## src/rtl/cpu_run_controller_pkg.sv

```systemverilog
// Shared types and constants for the CPU run controller and its button front end.
package cpu_run_controller_pkg;

  typedef enum logic [2:0] {
    CS_RESET_HOLD,
    CS_IDLE,
    CS_RUN,
    CS_STEP,
    CS_HALTED
  } ControllerState;

  localparam int CPU_PHASES = 4;

  // Saturating increment so the cycle counter sticks at all-ones instead of wrapping.
  function automatic logic [31:0] sat_inc32(input logic [31:0] v);
    return (v == '1) ? v : v + 32'd1;
  endfunction

endpackage

```

## src/rtl/cpu_run_controller_button_edge.sv

```systemverilog
// Board button front end: 2-flop synchroniser, stable-count debounce and a
// one-cycle pulse on each accepted rising edge.
module button_edge #(
  parameter int DEBOUNCE_CYCLES = 16
) (
  input  logic clk,
  input  logic rst,
  input  logic btn,
  output logic press
);

  localparam int CW = $clog2(DEBOUNCE_CYCLES + 1);

  logic          sync0;
  logic          sync1;
  logic          stable;
  logic [CW-1:0] cnt;

  // The synchronised level must differ from the accepted level for
  // DEBOUNCE_CYCLES consecutive samples before it is taken; any bounce restarts the count.
  always_ff @(posedge clk) begin
    if (rst) begin
      sync0  <= 1'b0;
      sync1  <= 1'b0;
      stable <= 1'b0;
      cnt    <= '0;
      press  <= 1'b0;
    end else begin
      sync0 <= btn;
      sync1 <= sync0;
      press <= 1'b0;
      if (sync1 == stable) begin
        cnt <= '0;
      end else if (cnt == CW'(DEBOUNCE_CYCLES - 1)) begin
        stable <= sync1;
        cnt    <= '0;
        press  <= sync1;
      end else begin
        cnt <= cnt + 1'b1;
      end
    end
  end

endmodule

```

## src/rtl/cpu_run_controller.sv

```systemverilog
// Run/pause/step/restart sequencer for the single-cycle CPU: derives the CPU
// clock-enable pulse from clkX4, holds the CPU in reset and counts executed cycles.
module cpu_run_controller
  import cpu_run_controller_pkg::*;
#(
  parameter int PHASES          = CPU_PHASES,
  parameter int DEBOUNCE_CYCLES = 16,
  parameter int RST_HOLD_CYCLES = 8,
  parameter int MAX_CYCLES      = 0
) (
  input  logic                      clkX4,
  input  logic                      rst,
  input  logic                      btnC,
  input  logic                      btnU,
  input  logic                      btnD,
  input  logic                      cpuHaltReq,
  output logic                      cpuRst,
  output logic                      cpuClkEn,
  output logic [$clog2(PHASES)-1:0] cpuPhase,
  output ControllerState            runState,
  output logic [31:0]               cycleCount
);

  localparam int PW = $clog2(PHASES);
  localparam int HW = $clog2(RST_HOLD_CYCLES + 1);

  ControllerState state_q, state_d;
  logic [PW-1:0]  phase_q;
  logic [HW-1:0]  hold_q;
  logic           pause_q;
  logic [31:0]    count_q;
  logic           press_c, press_u, press_d;
  logic           in_cycle, pulse, halt_now;

  button_edge #(.DEBOUNCE_CYCLES(DEBOUNCE_CYCLES)) u_btn_c (
    .clk(clkX4), .rst(rst), .btn(btnC), .press(press_c));
  button_edge #(.DEBOUNCE_CYCLES(DEBOUNCE_CYCLES)) u_btn_u (
    .clk(clkX4), .rst(rst), .btn(btnU), .press(press_u));
  button_edge #(.DEBOUNCE_CYCLES(DEBOUNCE_CYCLES)) u_btn_d (
    .clk(clkX4), .rst(rst), .btn(btnD), .press(press_d));

  assign in_cycle = (state_q == CS_RUN) || (state_q == CS_STEP);
  assign pulse    = in_cycle && (phase_q == PW'(PHASES - 1));
  // count_q is the value before this pulse's increment, hence the -1.
  assign halt_now = cpuHaltReq ||
                    ((MAX_CYCLES != 0) && (count_q >= 32'(MAX_CYCLES - 1)));

  always_comb begin
    state_d = state_q;
    case (state_q)
      CS_RESET_HOLD: if (hold_q == HW'(RST_HOLD_CYCLES - 1)) state_d = CS_IDLE;
      CS_IDLE: begin
        if (press_c || press_u) begin
          if (cpuHaltReq)   state_d = CS_HALTED;
          else if (press_c) state_d = CS_RUN;
          else              state_d = CS_STEP;
        end
      end
      CS_RUN: begin
        if (pulse) begin
          if (halt_now)                state_d = CS_HALTED;
          else if (pause_q || press_c) state_d = CS_IDLE;
        end
      end
      CS_STEP:   if (pulse) state_d = halt_now ? CS_HALTED : CS_IDLE;
      CS_HALTED: state_d = CS_HALTED;
      default:   state_d = CS_RESET_HOLD;
    endcase
    if (press_d) state_d = CS_RESET_HOLD;
  end

  always_ff @(posedge clkX4) begin
    if (rst) begin
      state_q <= CS_RESET_HOLD;
      phase_q <= '0;
      hold_q  <= '0;
      pause_q <= 1'b0;
      count_q <= '0;
    end else begin
      state_q <= state_d;
      // Any state change (entry, exit or restart) restarts the phase at 0.
      phase_q <= (in_cycle && (state_d == state_q)) ? phase_q + 1'b1 : '0;
      hold_q  <= ((state_q == CS_RESET_HOLD) && (state_d == CS_RESET_HOLD) && !press_d)
                 ? hold_q + 1'b1 : '0;
      pause_q <= (state_q == CS_RUN) && (state_d == CS_RUN) && (pause_q || press_c);
      if (state_d == CS_RESET_HOLD) count_q <= '0;
      else if (pulse)               count_q <= sat_inc32(count_q);
    end
  end

  assign cpuRst     = (state_q == CS_RESET_HOLD);
  assign cpuClkEn   = pulse;
  assign cpuPhase   = phase_q;
  assign runState   = state_q;
  assign cycleCount = count_q;

endmodule

```

## config.mk

```make
export PLATFORM = asap7
export DESIGN_NAME = cpu_run_controller
export DESIGN_NICKNAME = d
export VERILOG_FILES = /design/src/rtl/cpu_run_controller_pkg.sv /design/src/rtl/cpu_run_controller_button_edge.sv /design/src/rtl/cpu_run_controller.sv
export SDC_FILE = /design/constraint.sdc
export NUM_CORES = 1
export LEC_CHECK = 0
export BUFFER_PORTS_ARGS = -buffer_cell BUFx4_ASAP7_75t_R
export CAP_MARGIN = 40
export CORE_UTILIZATION = 45
export CORNER = TC
export DETAILED_ROUTE_END_ITERATION = 8
export PLACE_DENSITY = 0.66
export SYNTH_ARGS = -nofsm -noshare
export SYNTH_HDL_FRONTEND = slang
export SYNTH_SLANG_ARGS = --single-unit
```

## constraint.sdc

```tcl
# times in ps, capacitances in fF
create_clock -name clkX4 -period 942 [get_ports clkX4]
set_clock_uncertainty 20 [all_clocks]
set_input_delay 94.2 -clock clkX4 [delete_from_list [all_inputs] [get_ports clkX4]]
set_output_delay 94.2 -clock clkX4 [all_outputs]
set_load 0.5 [all_outputs]
```

### Yosys cells after proc, flatten, opt, wreduce, memory -nomap -nowiden

Index checks and enable logic that the tools add are counted.

* bits of input ports: 6
* output and inout bits: 39
* register bits after elaboration: 69

* $add $sub $neg: 6
* muxes and demuxes: 11
* equal/unequal tests: 15
* bitwise operators: 9
* reduce and logical (&&, ||, !) cells: 25

Operators with widths (count)
* $add A32 B1 Y32 const B: 1
* $eq A32 B32 Y1 const B: 1
* $mux W3: 9
* $reduce_or A3 Y1: 6
* $add A5 B1 Y5 const B: 3
* $eq A5 B4 Y1 const B: 3
* $pmux W3 S5: 1
* $eq A3 B2 Y1 const B: 3
* $not A1 Y1: 9
* $reduce_and A2 Y1: 4
* $logic_and A1 B1 Y1: 6
* $logic_not A3 Y1: 2
* $reduce_or A2 Y1: 3
* $add A4 B1 Y4 const B: 1
* $eq A4 B3 Y1 const B: 1
* $eq A1 B1 Y1: 3
* $eq A3 B1 Y1 const B: 1
* $eq A3 B3 Y1: 1
* $eq A3 B3 Y1 const B: 1
* $logic_or A1 B1 Y1: 3
* $add A2 B1 Y2 const B: 1
* $eq A2 B2 Y1 const B: 1
* $logic_not A1 Y1: 1
* $mux W1: 1

### Logic depth before layout (Yosys ltp)

Gate-level depths: netlist of the first run.

* depth in word-level cells: 11
* mapped depth: 8
* gate-level depth less buffers: 7

### Cells and area by module

From an unflattened synthesis of the first run, not the netlist that was laid out.

* cell total of the unflattened synthesis: 337
* area, all modules: 44.615 µm²

Modules (own cells, without submodules)
* cpu_run_controller: cells an instance 244, area each 30.618 µm², sequential area each 12.247 µm², instances 1
* button_edge: cells an instance 31, area each 4.666 µm², sequential area each 2.624 µm², instances 3

### Worst setup path after synthesis of the first run

OpenSTA, ideal clock, no wires.

* kind: flip-flop to flip-flop
* from: register count_q[17], in the netlist cycleCount[17]
* to: register count_q[17], in the netlist cycleCount[17]
* arrival: 299.4 ps
* stages on the path, launching flop included: 7
* data required time: 901.7 ps
* setup slack: 602.3 ps
* cells stage by stage: DFFHQNx1 OR4x1 OR4x2 OA211x2 NAND2x2 OR3x1 AND3x1

* longest elaborated chain between the ends: 3
* elaborated cells on any way between the ends: 4
* classes of those cells: add/sub: 1; eq/ne: 1; bitwise: 1; reduce/logical: 1

Ends and longest elaborated chain
* from (decl): line cpu_run_controller.sv:31 `logic [31:0] count_q;`
* from (signal assigned): line cpu_run_controller.sv:87 `else if (pulse) count_q <= sat_inc32(count_q);`
* branches (longest 3 deep; another with $add A32 B1 Y32)

Several ways; the timed one is not identified.
A chain may end at the register's enable or synchronous reset.

### Final worst setup path of the first run

* from: register phase_q[0], in the netlist cpuPhase[0]
* to: register count_q[22], in the netlist cycleCount[22]

* longest elaborated chain between the ends: 7
* elaborated cells on any way between the ends: 9
* classes of those cells: eq/ne: 1; mux: 4; reduce/logical: 4

Ends and longest elaborated chain
* from (decl): line cpu_run_controller.sv:28 `logic [PW-1:0] phase_q;`
* from (signal assigned): line cpu_run_controller.sv:82 `phase_q <= (in_cycle && (state_d == state_q)) ? phase_q + 1'b1 : '0;`
* $eq A2 B2 Y1 *: line cpu_run_controller.sv:43 `assign pulse = in_cycle && (phase_q == PW'(PHASES - 1));`
* $logic_and A1 B1 Y1 *: line cpu_run_controller.sv:43
* $mux W3, on equally long branches: line cpu_run_controller.sv:65, cpu_run_controller.sv:60
* $pmux W3 S5: line cpu_run_controller.sv:50 `case (state_q)`
* $mux W3: line cpu_run_controller.sv:69 `if (press_d) state_d = CS_RESET_HOLD;`
* $logic_not A3 Y1: line cpu_run_controller.sv:86 `if (state_d == CS_RESET_HOLD) count_q <= '0;`
* $reduce_or A2 Y1 (no line)

Mark *: on every way between the ends. The rest lies on a longest branch, timed or not.

==> results of run 1 <==
state kept, by name, indices dropped and copies added (netlist names), 2 cells and up:
register / count
u_btn_c.cnt: 5
cycleCount: 32
runState: 3
hold_q: 4
u_btn_d.cnt: 5
u_btn_u.cnt: 5
cpuPhase: 2
area by class of cell:
class | count | share of cell area
tap | 72 | 0.0395
sequential | 69 | 0.379
multi-input combinational | 215 | 0.419
inverter | 48 | 0.0401
timing repair buffer | 44 | 0.0845
clock inverter | 4 | 0.00741
clock buffer | 12 | 0.0310
critical path, cell delays in order (launching register included):
cell and delay (ps):
DFFHQNx1 69, OR2x2 31, OR3x2 56, INVx2 25, AO21x1 26, AO221x1 32, OA31x2 74, AND3x1 41
power groups by stage:
stage / Combinational, W / Clock, W / Sequential [W]
2_1_floorplan: 0.00000280 / 0 / 0.0000914
6_report: 0.00000366 / 0.0000692 / 0.0000875
4_1_cts: 0.00000367 / 0.0000702 / 0.0000875
3_5_place_dp: 0.00000367 / 0 / 0.0000915
3_3_place_gp: 0.00000363 / 0 / 0.0000915
5_1_grt: 0.00000385 / 0.0000734 / 0.0000875
worst max path at each step:
stage,start,to,cells past startpoint
6_report,cpuPhase[0],cycleCount[22],7
5_1_grt,cpuPhase[0],cycleCount[4],7
4_1_cts,cpuPhase[0],cycleCount[25],7
3_5_place_dp,cpuPhase[0],cycleCount[22],7
3_3_place_gp,cpuPhase[0],cycleCount[25],7
2_1_floorplan,cycleCount[17],cycleCount[17],6
layer usage:
layer | vias to the layer above | wire (um) | share of wire
M1 | 1247 | - | -
M2 | 1557 | 327 | 0.45
M3 | 141 | 316 | 0.44
M4 | 32 | 55 | 0.076
M5 | 0 | 26 | 0.036
M6 | 0 | 0 | 0
M7 | - | 0 | 0
synthesized netlist by cell type (2+ instances only):
library cell  count  area share
AO221x1           2      0.0064
AO32x1            2      0.0052
INVx1            46       0.044
INVx2             2      0.0026
OR2x2             8       0.015
AO21x1            4      0.0077
NOR3x1            4       0.014
NAND2x1          13       0.025
OR3x1            23       0.044
OA21x2            4      0.0090
AND4x1            5       0.011
BUFx2             5      0.0081
OAI21x1          15       0.039
AND5x1            2      0.0052
DFFHQNx1         69        0.44
AND3x1           43       0.083
XOR2x2            9       0.032
BUFx3             3      0.0058
OR5x1             2      0.0052
AND2x2           27       0.052
NOR2x1           10       0.019
OA211x2           6       0.015
XNOR2x2          10       0.035
OR4x1            19       0.043
logic make-up (layout without fill, tap and decap cells):
group,count (synthesis),after routing
compound gates,36,36
xor+xnor,19,19
buf+inv,57,108
flops,69,69
simple gates,160,160
cells in the final DEF, fill, tap and decap left out, drive strengths merged:
cell type and count:
NOR2 10, AND3 43, AOI221 1, OAI21 15, OR3 24, INV 52
OR5 2, DFFHQN 69, OR4 20, AO21 4, NAND2 14, OA211 6
AND2 28, BUF 56, XOR2 9, AO221 2, OA21 4, NOR3 4
AND5 2, AND4 5, OA31 1, OR2 8, AO32 2, AOI21 1
XNOR2 10
per-stage QoR:
| stage | area, um^2 | power [W] | hold slack, ps |
|---|---|---|---|
| after CTS | 53.1 | 0.000161 | 16.9 |
| after detailed placement | 51.1 | 0.0000952 | 28.5 |
| final | 53.1 | 0.000160 | 19.0 |
| after global routing | 53.1 | 0.000165 | 12.7 |
| after floorplan | 45.3 | 0.0000942 | 27.7 |
| after global placement | 51.1 | 0.0000951 | 29.0 |
==> run_results.csv, run 1 <==
group,metric,value,unit
power_and_ir_drop,ir_worst_vdd,1.26,mV
setup_path,cp_max_fo,32,
setup_path,reg2reg_from,"cpuPhase[0]",
setup_path,start_kind,"flop",
power_and_ir_drop,swShare,0.228,
yosys,synth_comb_area_leader,"simple AND/OR/NAND/NOR gates",
grt,grt-busiest-layer,"M2",
cells_and_area,n_antenna_cell,0,
cells_and_area,finish.utilization,0.547,
placement,dp_worst_setup_slack,552,ps
placement,place_inst,448,
sta,tightest_slew,117,ps
power_and_ir_drop,powerDensity,3020,mW/mm^2
clock_tree,cts_setup_buffers,0,
grt,track_usage,0.0630,
drt,drt_iter0_drc,81,
grt,grt_pass1_wl,1.23,mm
yosys,synthSimpleGateAreaFrac,0.330,
floorplanning,die_x,12.0,um
clock_tree,post_cts_resized,0,
setup_path,cp-end-kind,"flop",
floorplanning,initial_core_util,0.466,
cells_and_area,regArea,20.1,um^2
drt,via_per_inst,6.42,
power_and_ir_drop,switchingPower,0.0000365,W
yosys,ys_ff_latch,69,
yosys,synth-xor-area-share,0.0673,
cells_and_area,nNetsFinal,393,
clock_tree,clk_latency,65,ps
power_and_ir_drop,power_frac_comb,0.023,
setup_path,worstReg2RegEnd,"cycleCount[22]",
outcome,status,"complete, no violations",
placement,gp_congestion,0.553,
yosys,ys_types,32,
cells_and_area,area_delta_synth_final,17.4,%
drt,wirelength,725,um
drt,first_pass_iters,4,
clock_tree,clock_sinks,69,
grt,m2_usage,0.159,
power_and_ir_drop,clkPwrFrac,0.432,
min_path,min_path_cells,2,
clock_tree,cts_tree,"done",
yosys,ys_warn_count,1,
drt,ant_nets,0,
setup_path,ff2ff_path_depth,7,
job,cap_violations,0,
sta,rsz0062_at_grt,"false",
grt,m4_usage,0.0204,
grt,grt_max_degree,33,
clock_tree,cts.path.max_buffers,2,
power_and_ir_drop,p_leak,52.9,nW
setup_path,critical_path_class,"reg2reg",
yosys,synth_compound_area_frac,0.0944,
sta,setup_viol,0,
drt,routedWlPerCell,1.56,um
floorplanning,die-area,145,um^2
floorplanning,core,97.1,um^2
cells_and_area,nFillCells,511,
clock_tree,cts_max_level,3,
drt,vias,2977,
sta,finalHoldViolCount,0,
sta,period_share,0.425,
power_and_ir_drop,sequentialPowerShare,0.546,
grt,grt_overflow,0,
yosys,synth_cells,341,
yosys,yosys.area_share.adder,0,
sta,setup_tns,0,ps
floorplanning,io_pins,45,
yosys,synth_ff_type,"DFFHQNx1",
yosys,synth-async-reset-ratio,0,
min_path,hp-start,"rst",
power_and_ir_drop,p_int,0.000124,W
cells_and_area,multiInputGateArea,22.2,um^2
placement,port-buffer-count,44,
sta,min_period,400,ps
yosys,synth-seq-area-share,0.445,
grt,first_global_vias,2804,
min_path,hold_end,"u_btn_c.sync1",
clock_tree,cts_root_buf,"BUFx2",
floorplanning,die-height,12.0,um
yosys,synth.avg_cell_area,0.133,um^2
sta,slew_headroom,0.633,
clock_tree,cts_buffers,9,
floorplanning,core.rowCount,36,
yosys,synthesis.nets,347,
setup_path,crit_required,972,ps
drt,drc,0,
setup_path,cp_data_arrival_time,430,ps
placement,dp_hpwl,539,um
cells_and_area,final_layout_size_suffix_gt1_frac,0.334,
sta,fin_ws,542,ps
sta,timing.fmax,2500,MHz
min_path,hold_class,"in2reg",
cells_and_area,finalNonFillerCells,464,
clock_tree,path_clk_slew,40,ps
yosys,netlist_area,45.3,um^2
grt,m3_usage,0.107,
clock_tree,hold_buffers,0,
sta,final-max-slew-violation-count,0,
setup_path,r2r_slack,542,ps
Power figures use the tool's default switching activity.
==> inputs of run 2 (changes only) <==
Settings changed: PLACE_DENSITY 0.66 to 0.69.
Clock period 942 ps to 323 ps, I/O delays scaled along.
==> run 2 against run 1 <==
Compared with the run above: wire length is 12% higher; cell count is 15% higher; combinational power grew to 4.0 times the previous value; largest power group unchanged; sequential cell count stayed put; hold slack worse by 9.9 ps; total power grew to 2.9 times the previous value; setup slack worse by 550 ps; sequential share of layout area is 4.1 points lower; non-clock buffer count is 70 higher; critical path depth stayed put; global-route usage is 0.76 points higher; the flow now finishes with violations (negative setup slack); utilization is 6.6 points higher.
==> run_results.csv, run 2 (same netlist as run 1, synthesis figures left out) <==
group,metric,value,unit
sta,setup_viol,8,
cells_and_area,nNetsFinal,463,
setup_path,cp_data_arrival_time,370,ps
cells_and_area,largest_reg_flops,32,
sta,finalHoldViolCount,0,
power_and_ir_drop,p_leak,66.2,nW
power_and_ir_drop,clkPwrFrac,0.426,
sta,min_period,328,ps
drt,drt_iter0_drc,49,
power_and_ir_drop,p_total,0.000470,W
outcome,failed_checks,"negative setup slack",
grt,grt_overflow,0,
placement,port-buffer-count,44,
min_path,min_path_cells,5,
setup_path,r2r_slack,-5,ps
cells_and_area,fin_area,59.5,um^2
power_and_ir_drop,power_frac_comb,0.031,
power_and_ir_drop,powerDensity,7900,mW/mm^2
setup_path,critical_path_class,"reg2reg",
drt,via_per_inst,6.16,
drt,routedWlPerCell,1.52,um
setup_path,start_kind,"flop",
setup_path,reg2reg_from,"cycleCount[17]",
cells_and_area,nFillCells,535,
power_and_ir_drop,sequentialPowerShare,0.543,
cells_and_area,n_antenna_cell,0,
grt,grt_pass1_wl,1.37,mm
setup_path,crit_required,365,ps
setup_path,worstReg2RegEnd,"cycleCount[29]",
clock_tree,cts_buffers,9,
min_path,hold_end,"u_btn_d.sync1",
floorplanning,die-area,145,um^2
sta,period_share,1.01,
clock_tree,clk_latency,65,ps
job,cap_violations,0,
placement,place_area,55.7,um^2
placement,gp_congestion,0.526,
sta,fin_ws,-4.63,ps
min_path,hp-start,"rst",
cells_and_area,regArea,20.1,um^2
floorplanning,io_pins,45,
cells_and_area,area_delta_synth_final,31.4,%
power_and_ir_drop,ir_worst_vdd,3.53,mV
placement,place_inst,499,
drt,first_pass_iters,3,
drt,drc,0,
floorplanning,die_x,12.0,um
cells_and_area,multiInputGateArea,22.5,um^2
clock_tree,cts_max_level,3,
floorplanning,die-height,12.0,um
drt,vias,3281,
sta,timing.fmax,3050,MHz
setup_path,ff2ff_path_depth,7,
cells_and_area,mostFrequentLayoutCells,"DFFHQNx1, BUFx3, INVx1",
power_and_ir_drop,switchingPower,0.000101,W
sta,rsz0062_at_grt,"true",
clock_tree,cts.path.max_buffers,2,
sta,slew_headroom,0.831,
cells_and_area,final_common_cell,"DFFHQNx1",
cells_and_area,final_layout_size_suffix_gt1_frac,0.440,
min_path,hold_class,"in2reg",
setup_path,cp-end-kind,"flop",
floorplanning,core,97.1,um^2
floorplanning,initial_core_util,0.466,
outcome,status,"finished with violations",
floorplanning,core.rowCount,36,
clock_tree,clock_sinks,69,
placement,dp_hpwl,616,um
grt,grt_max_degree,19,
sta,tightest_slew,54.2,ps
drt,ant_nets,0,
cells_and_area,finalNonFillerCells,533,
power_and_ir_drop,p_int,0.000369,W
drt,wirelength,810,um
grt,track_usage,0.0706,
grt,first_global_vias,3133,
power_and_ir_drop,swShare,0.216,
setup_path,cp_max_fo,4,
clock_tree,path_clk_slew,38,ps
clock_tree,cts_tree,"done",
clock_tree,cts_root_buf,"BUFx2",
sta,final-max-slew-violation-count,0,
-- run 2: changes by cell type in the layout (fill, tap and decap cells not counted), sizes merged --
cell | before | now
BUF | 56 | 126
INV | 52 | 51
-- run 2: through the flow --
stage,setup TNS [ps],worst slack [ps],util,hold WS (ps)
CTS,-2.53,-2.53,0.607,0.233
finish,-16.1,-4.63,0.613,9.11
global route,-169,-9.96,0.613,3.69
floorplan,-95.1,-11.4,-,7.80
global placement,-37.6,-12.1,0.573,28.6
detailed placement,-76.0,-15.2,0.573,28.5
-- run 2: timing repair --
item,4_1_cts,5_1_grt
setup buffers,3,2
pin swaps,6,19
endpoints found under the setup margin,21,32
gates resized for setup,2,2
hold buffers,12,2
endpoints found under the hold margin,6,2
-- run 2: worst max-delay path, stage by stage, from the launching register on --
cell	delay (ps)
DFFHQNx1	60
OR4x1	53
OR4x2	60
BUFx6f	26
NOR3x2	15
AND4x1	34
XNOR2x2	36
AND2x2	19
-- run 2: worst max path at each step --
stage	endpoint	cells past startpoint	from
finish	cycleCount[29]	7	cycleCount[17]
CTS	cycleCount[29]	7	cycleCount[18]
floorplan	cycleCount[17]	6	cycleCount[17]
detailed placement	cycleCount[22]	7	cycleCount[3]
global route	cycleCount[21]	7	cycleCount[26]
global placement	cycleCount[22]	7	cycleCount[3]
-- run 2: area by class of cell --
class | count | area share
tap | 72 | 0.0353
clock inverter | 3 | 0.00417
inverter | 48 | 0.0358
clock buffer | 12 | 0.0292
timing repair buffer | 114 | 0.179
sequential | 69 | 0.338
multi-input combinational | 215 | 0.378
-- run 2: power by group through the flow --
stage          sequential (W)  clock (W)  combinational [W]
6_report             0.000255   0.000200          0.0000146
5_1_grt              0.000255   0.000210          0.0000155
4_1_cts              0.000255   0.000202          0.0000143
3_5_place_dp         0.000267          0          0.0000119
3_3_place_gp         0.000266          0          0.0000118
2_1_floorplan        0.000267          0         0.00000814
-- run 2: per-layer routing --
| metal | track usage | wire length [um] | up-vias |
|---|---|---|---|
| M3 | 0.133 | 373 | 122 |
| M2 | 0.165 | 357 | 1741 |
| M7 | 0 | 0 | - |
| M1 | - | - | 1384 |
| M5 | 0.0233 | 23 | 0 |
| M4 | 0.0242 | 56 | 34 |
| M6 | 0 | 0 | 0 |
==> inputs of run 3 (changes only) <==
Settings changed: ABC_AREA set to 1, PLACE_DENSITY 0.69 to 0.68.
==> run 3 against run 2 <==
Compared with the run above: first-iteration DRC count rose by 51%; highest routed layer unchanged; design area increased by 20%; critical path depth rose by 3; setup slack better by 10 ps; utilization fell by 3.9 points; the run now ends clean; synthesized cell count increased by 33%; clock power shrank 14%; register-to-register slack improved by 10 ps.
==> run_results.csv, run 3 <==
group,metric,value,unit
floorplanning,core.rowCount,41,
sta,tightest_slew,87.1,ps
yosys,synth-seq-area-share,0.350,
grt,grt_overflow,0,
setup_path,slowest_delay,60,ps
cells_and_area,nNetsFinal,564,
sta,setup_tns,0,ps
sta,final-max-slew-violation-count,0,
outcome,status,"complete, no violations",
cells_and_area,n_antenna_cell,0,
setup_path,cp_data_arrival_time,350,ps
sta,slew_headroom,0.728,
grt,grt_pass1_wl,1.76,mm
drt,drc,0,
placement,dp_hpwl,807,um
drt,vias,3928,
grt,grt_max_degree,27,
cells_and_area,fin_area,71.3,um^2
floorplanning,die-height,13.3,um
power_and_ir_drop,power_frac_comb,0.032,
placement,port-buffer-count,44,
setup_path,start_kind,"flop",
cells_and_area,final_common_cell,"DFFHQNx1",
power_and_ir_drop,p_leak,74.2,nW
setup_path,cp-end-kind,"flop",
yosys,synth.avg_cell_area,0.126,um^2
floorplanning,die-area,177,um^2
cells_and_area,area_delta_synth_final,24.1,%
job,cap_violations,0,
setup_path,slowest_stage,"DFFHQNx1",
grt,first_global_vias,3921,
floorplanning,initial_core_util,0.462,
power_and_ir_drop,switchingPower,0.000117,W
placement,place_area,67.6,um^2
drt,wirelength,1.05,mm
yosys,synth_cells,454,
sta,finalHoldViolCount,0,
power_and_ir_drop,powerDensity,6210,mW/mm^2
yosys,ys_warn_count,1,
power_and_ir_drop,p_int,0.000325,W
placement,place_inst,612,
power_and_ir_drop,ir_worst_vdd,3.31,mV
cells_and_area,finish.utilization,0.573,
power_and_ir_drop,swShare,0.265,
yosys,ys_types,30,
cells_and_area,multiInputGateArea,33.1,um^2
floorplanning,core,124,um^2
cells_and_area,final_layout_size_suffix_gt1_frac,0.394,
clock_tree,cts_tree,"done",
yosys,synth-async-reset-ratio,0,
drt,drt_iter0_drc,74,
clock_tree,cts.path.max_buffers,2,
drt,routedWlPerCell,1.63,um
sta,timing.fmax,3150,MHz
clock_tree,cts_buffers,9,
clock_tree,clock_sinks,69,
setup_path,cp_max_fo,5,
sta,setup_viol,0,
setup_path,crit_buf_inv,1,
yosys,ys_ff_latch,69,
clock_tree,cts_root_buf,"BUFx4",
sta,min_period,317,ps
setup_path,cp_top_family,"simple AND/OR/NAND/NOR gates",
cells_and_area,finalNonFillerCells,645,
cells_and_area,regArea,20.1,um^2
setup_path,cp_cell_sequence,"NOR2x1 -> NAND2x1 -> NOR2x1 -> AND2x4 -> NAND3x2 -> NOR2x2 -> AOI21x1 -> BUFx6f -> XOR2x2 -> NOR2x2",
yosys,synthTopCellsByCount,"DFFHQNx1, INVx1, NAND2x1",
yosys,yosysMostFrequentCell,"DFFHQNx1",
drt,first_pass_iters,4,
clock_tree,clk_latency,65,ps
cells_and_area,mostFrequentLayoutCells,"DFFHQNx1, INVx1, BUFx4",
drt,ant_nets,0,
floorplanning,die_x,13.3,um
sta,period_share,0.982,
yosys,synthesis.nets,460,
setup_path,crit_required,356,ps
clock_tree,path_clk_slew,27,ps
yosys,yosysTopAreaCell,"DFFHQNx1",
setup_path,critical_path_class,"reg2reg",
yosys,netlist.area_leader.share,0.350,
floorplanning,io_pins,45,
power_and_ir_drop,clkPwrFrac,0.391,
power_and_ir_drop,sequentialPowerShare,0.577,
cells_and_area,largest_reg_flops,32,
yosys,netlist_area,57.4,um^2
cells_and_area,nFillCells,657,
placement,dp_worst_setup_slack,-1.81,ps
min_path,hold_class,"in2reg",
drt,via_per_inst,6.09,
yosys,synth_ff_type,"DFFHQNx1",
placement,gp_congestion,0.536,
sta,fin_ws,5.83,ps
yosys,synth_area_leaders,"DFFHQNx1, NAND2x1, AOI21x1",
grt,track_usage,0.0766,
clock_tree,cts_max_level,3,
## run 3: metal layers
layer  wire length (um)  track usage  vias up  part of all wire
M1                    -            -     1646                 -
M2                  415        0.163     2111              0.39
M3                  556        0.163      135              0.53
M4                   51       0.0192       36             0.048
M5                   30       0.0285        0             0.028
M6                    0            0        0                 0
M7                    0            0        -                 0
## run 3: logic make-up after synthesis
group	count (synthesis)	share of synthesized area
xor+xnor	20	0.0559
simple gates	198	0.343
compound gates	83	0.164
buf+inv	84	0.0868
flops	69	0.350
## run 3: final cells by class
cell class	count	share of cell area
multi-input combinational	301	0.464
sequential	69	0.282
timing repair buffer	105	0.146
inverter	72	0.0479
tap	82	0.0335
clock buffer	9	0.0129
clock inverter	7	0.0129
## run 3: final timing paths
kind | startpoint | to | slack (ps) | cells after the start
worst min register to register | u_btn_c.sync0 | u_btn_c.sync1 | 24 | 1
worst min-delay path | rst | u_btn_u.sync1 | 3 | 4
worst max-delay path | cycleCount[14] | cycleCount[0] | 6 | 10
worst max register to register | cycleCount[14] | cycleCount[0] | 6 | 10
## run 3: power groups by stage
stage	sequential [W]	clock [W]	combinational (W)
6_report	0.000255	0.000173	0.0000143
3_3_place_gp	0.000266	0	0.0000123
3_5_place_dp	0.000266	0	0.0000124
5_1_grt	0.000256	0.000185	0.0000150
2_1_floorplan	0.000266	0	0.0000103
4_1_cts	0.000255	0.000176	0.0000144
## run 3: what timing repair did
action,in CTS,in global routing
pin swaps,1,3
cloned,0,1
resized for setup,3,4
hold buffers,9,0
endpoints found under the hold margin,9,0
setup buffers,0,7
setup endpoints to repair,2,12
## run 3: stage by stage
stage / power (W) / hold slack (ps)
global placement: 0.000279 / 28.8
detailed placement: 0.000279 / 29.2
finish: 0.000443 / 2.75
global route: 0.000456 / 0.135
CTS: 0.000446 / 0.728
floorplan: 0.000277 / 19.3
## run 3: worst min-delay path: cells and delay by family
family | cells | cell delay (ps)
and+or+nand+nor | 1 | 10
buffers and inverters | 3 | 61
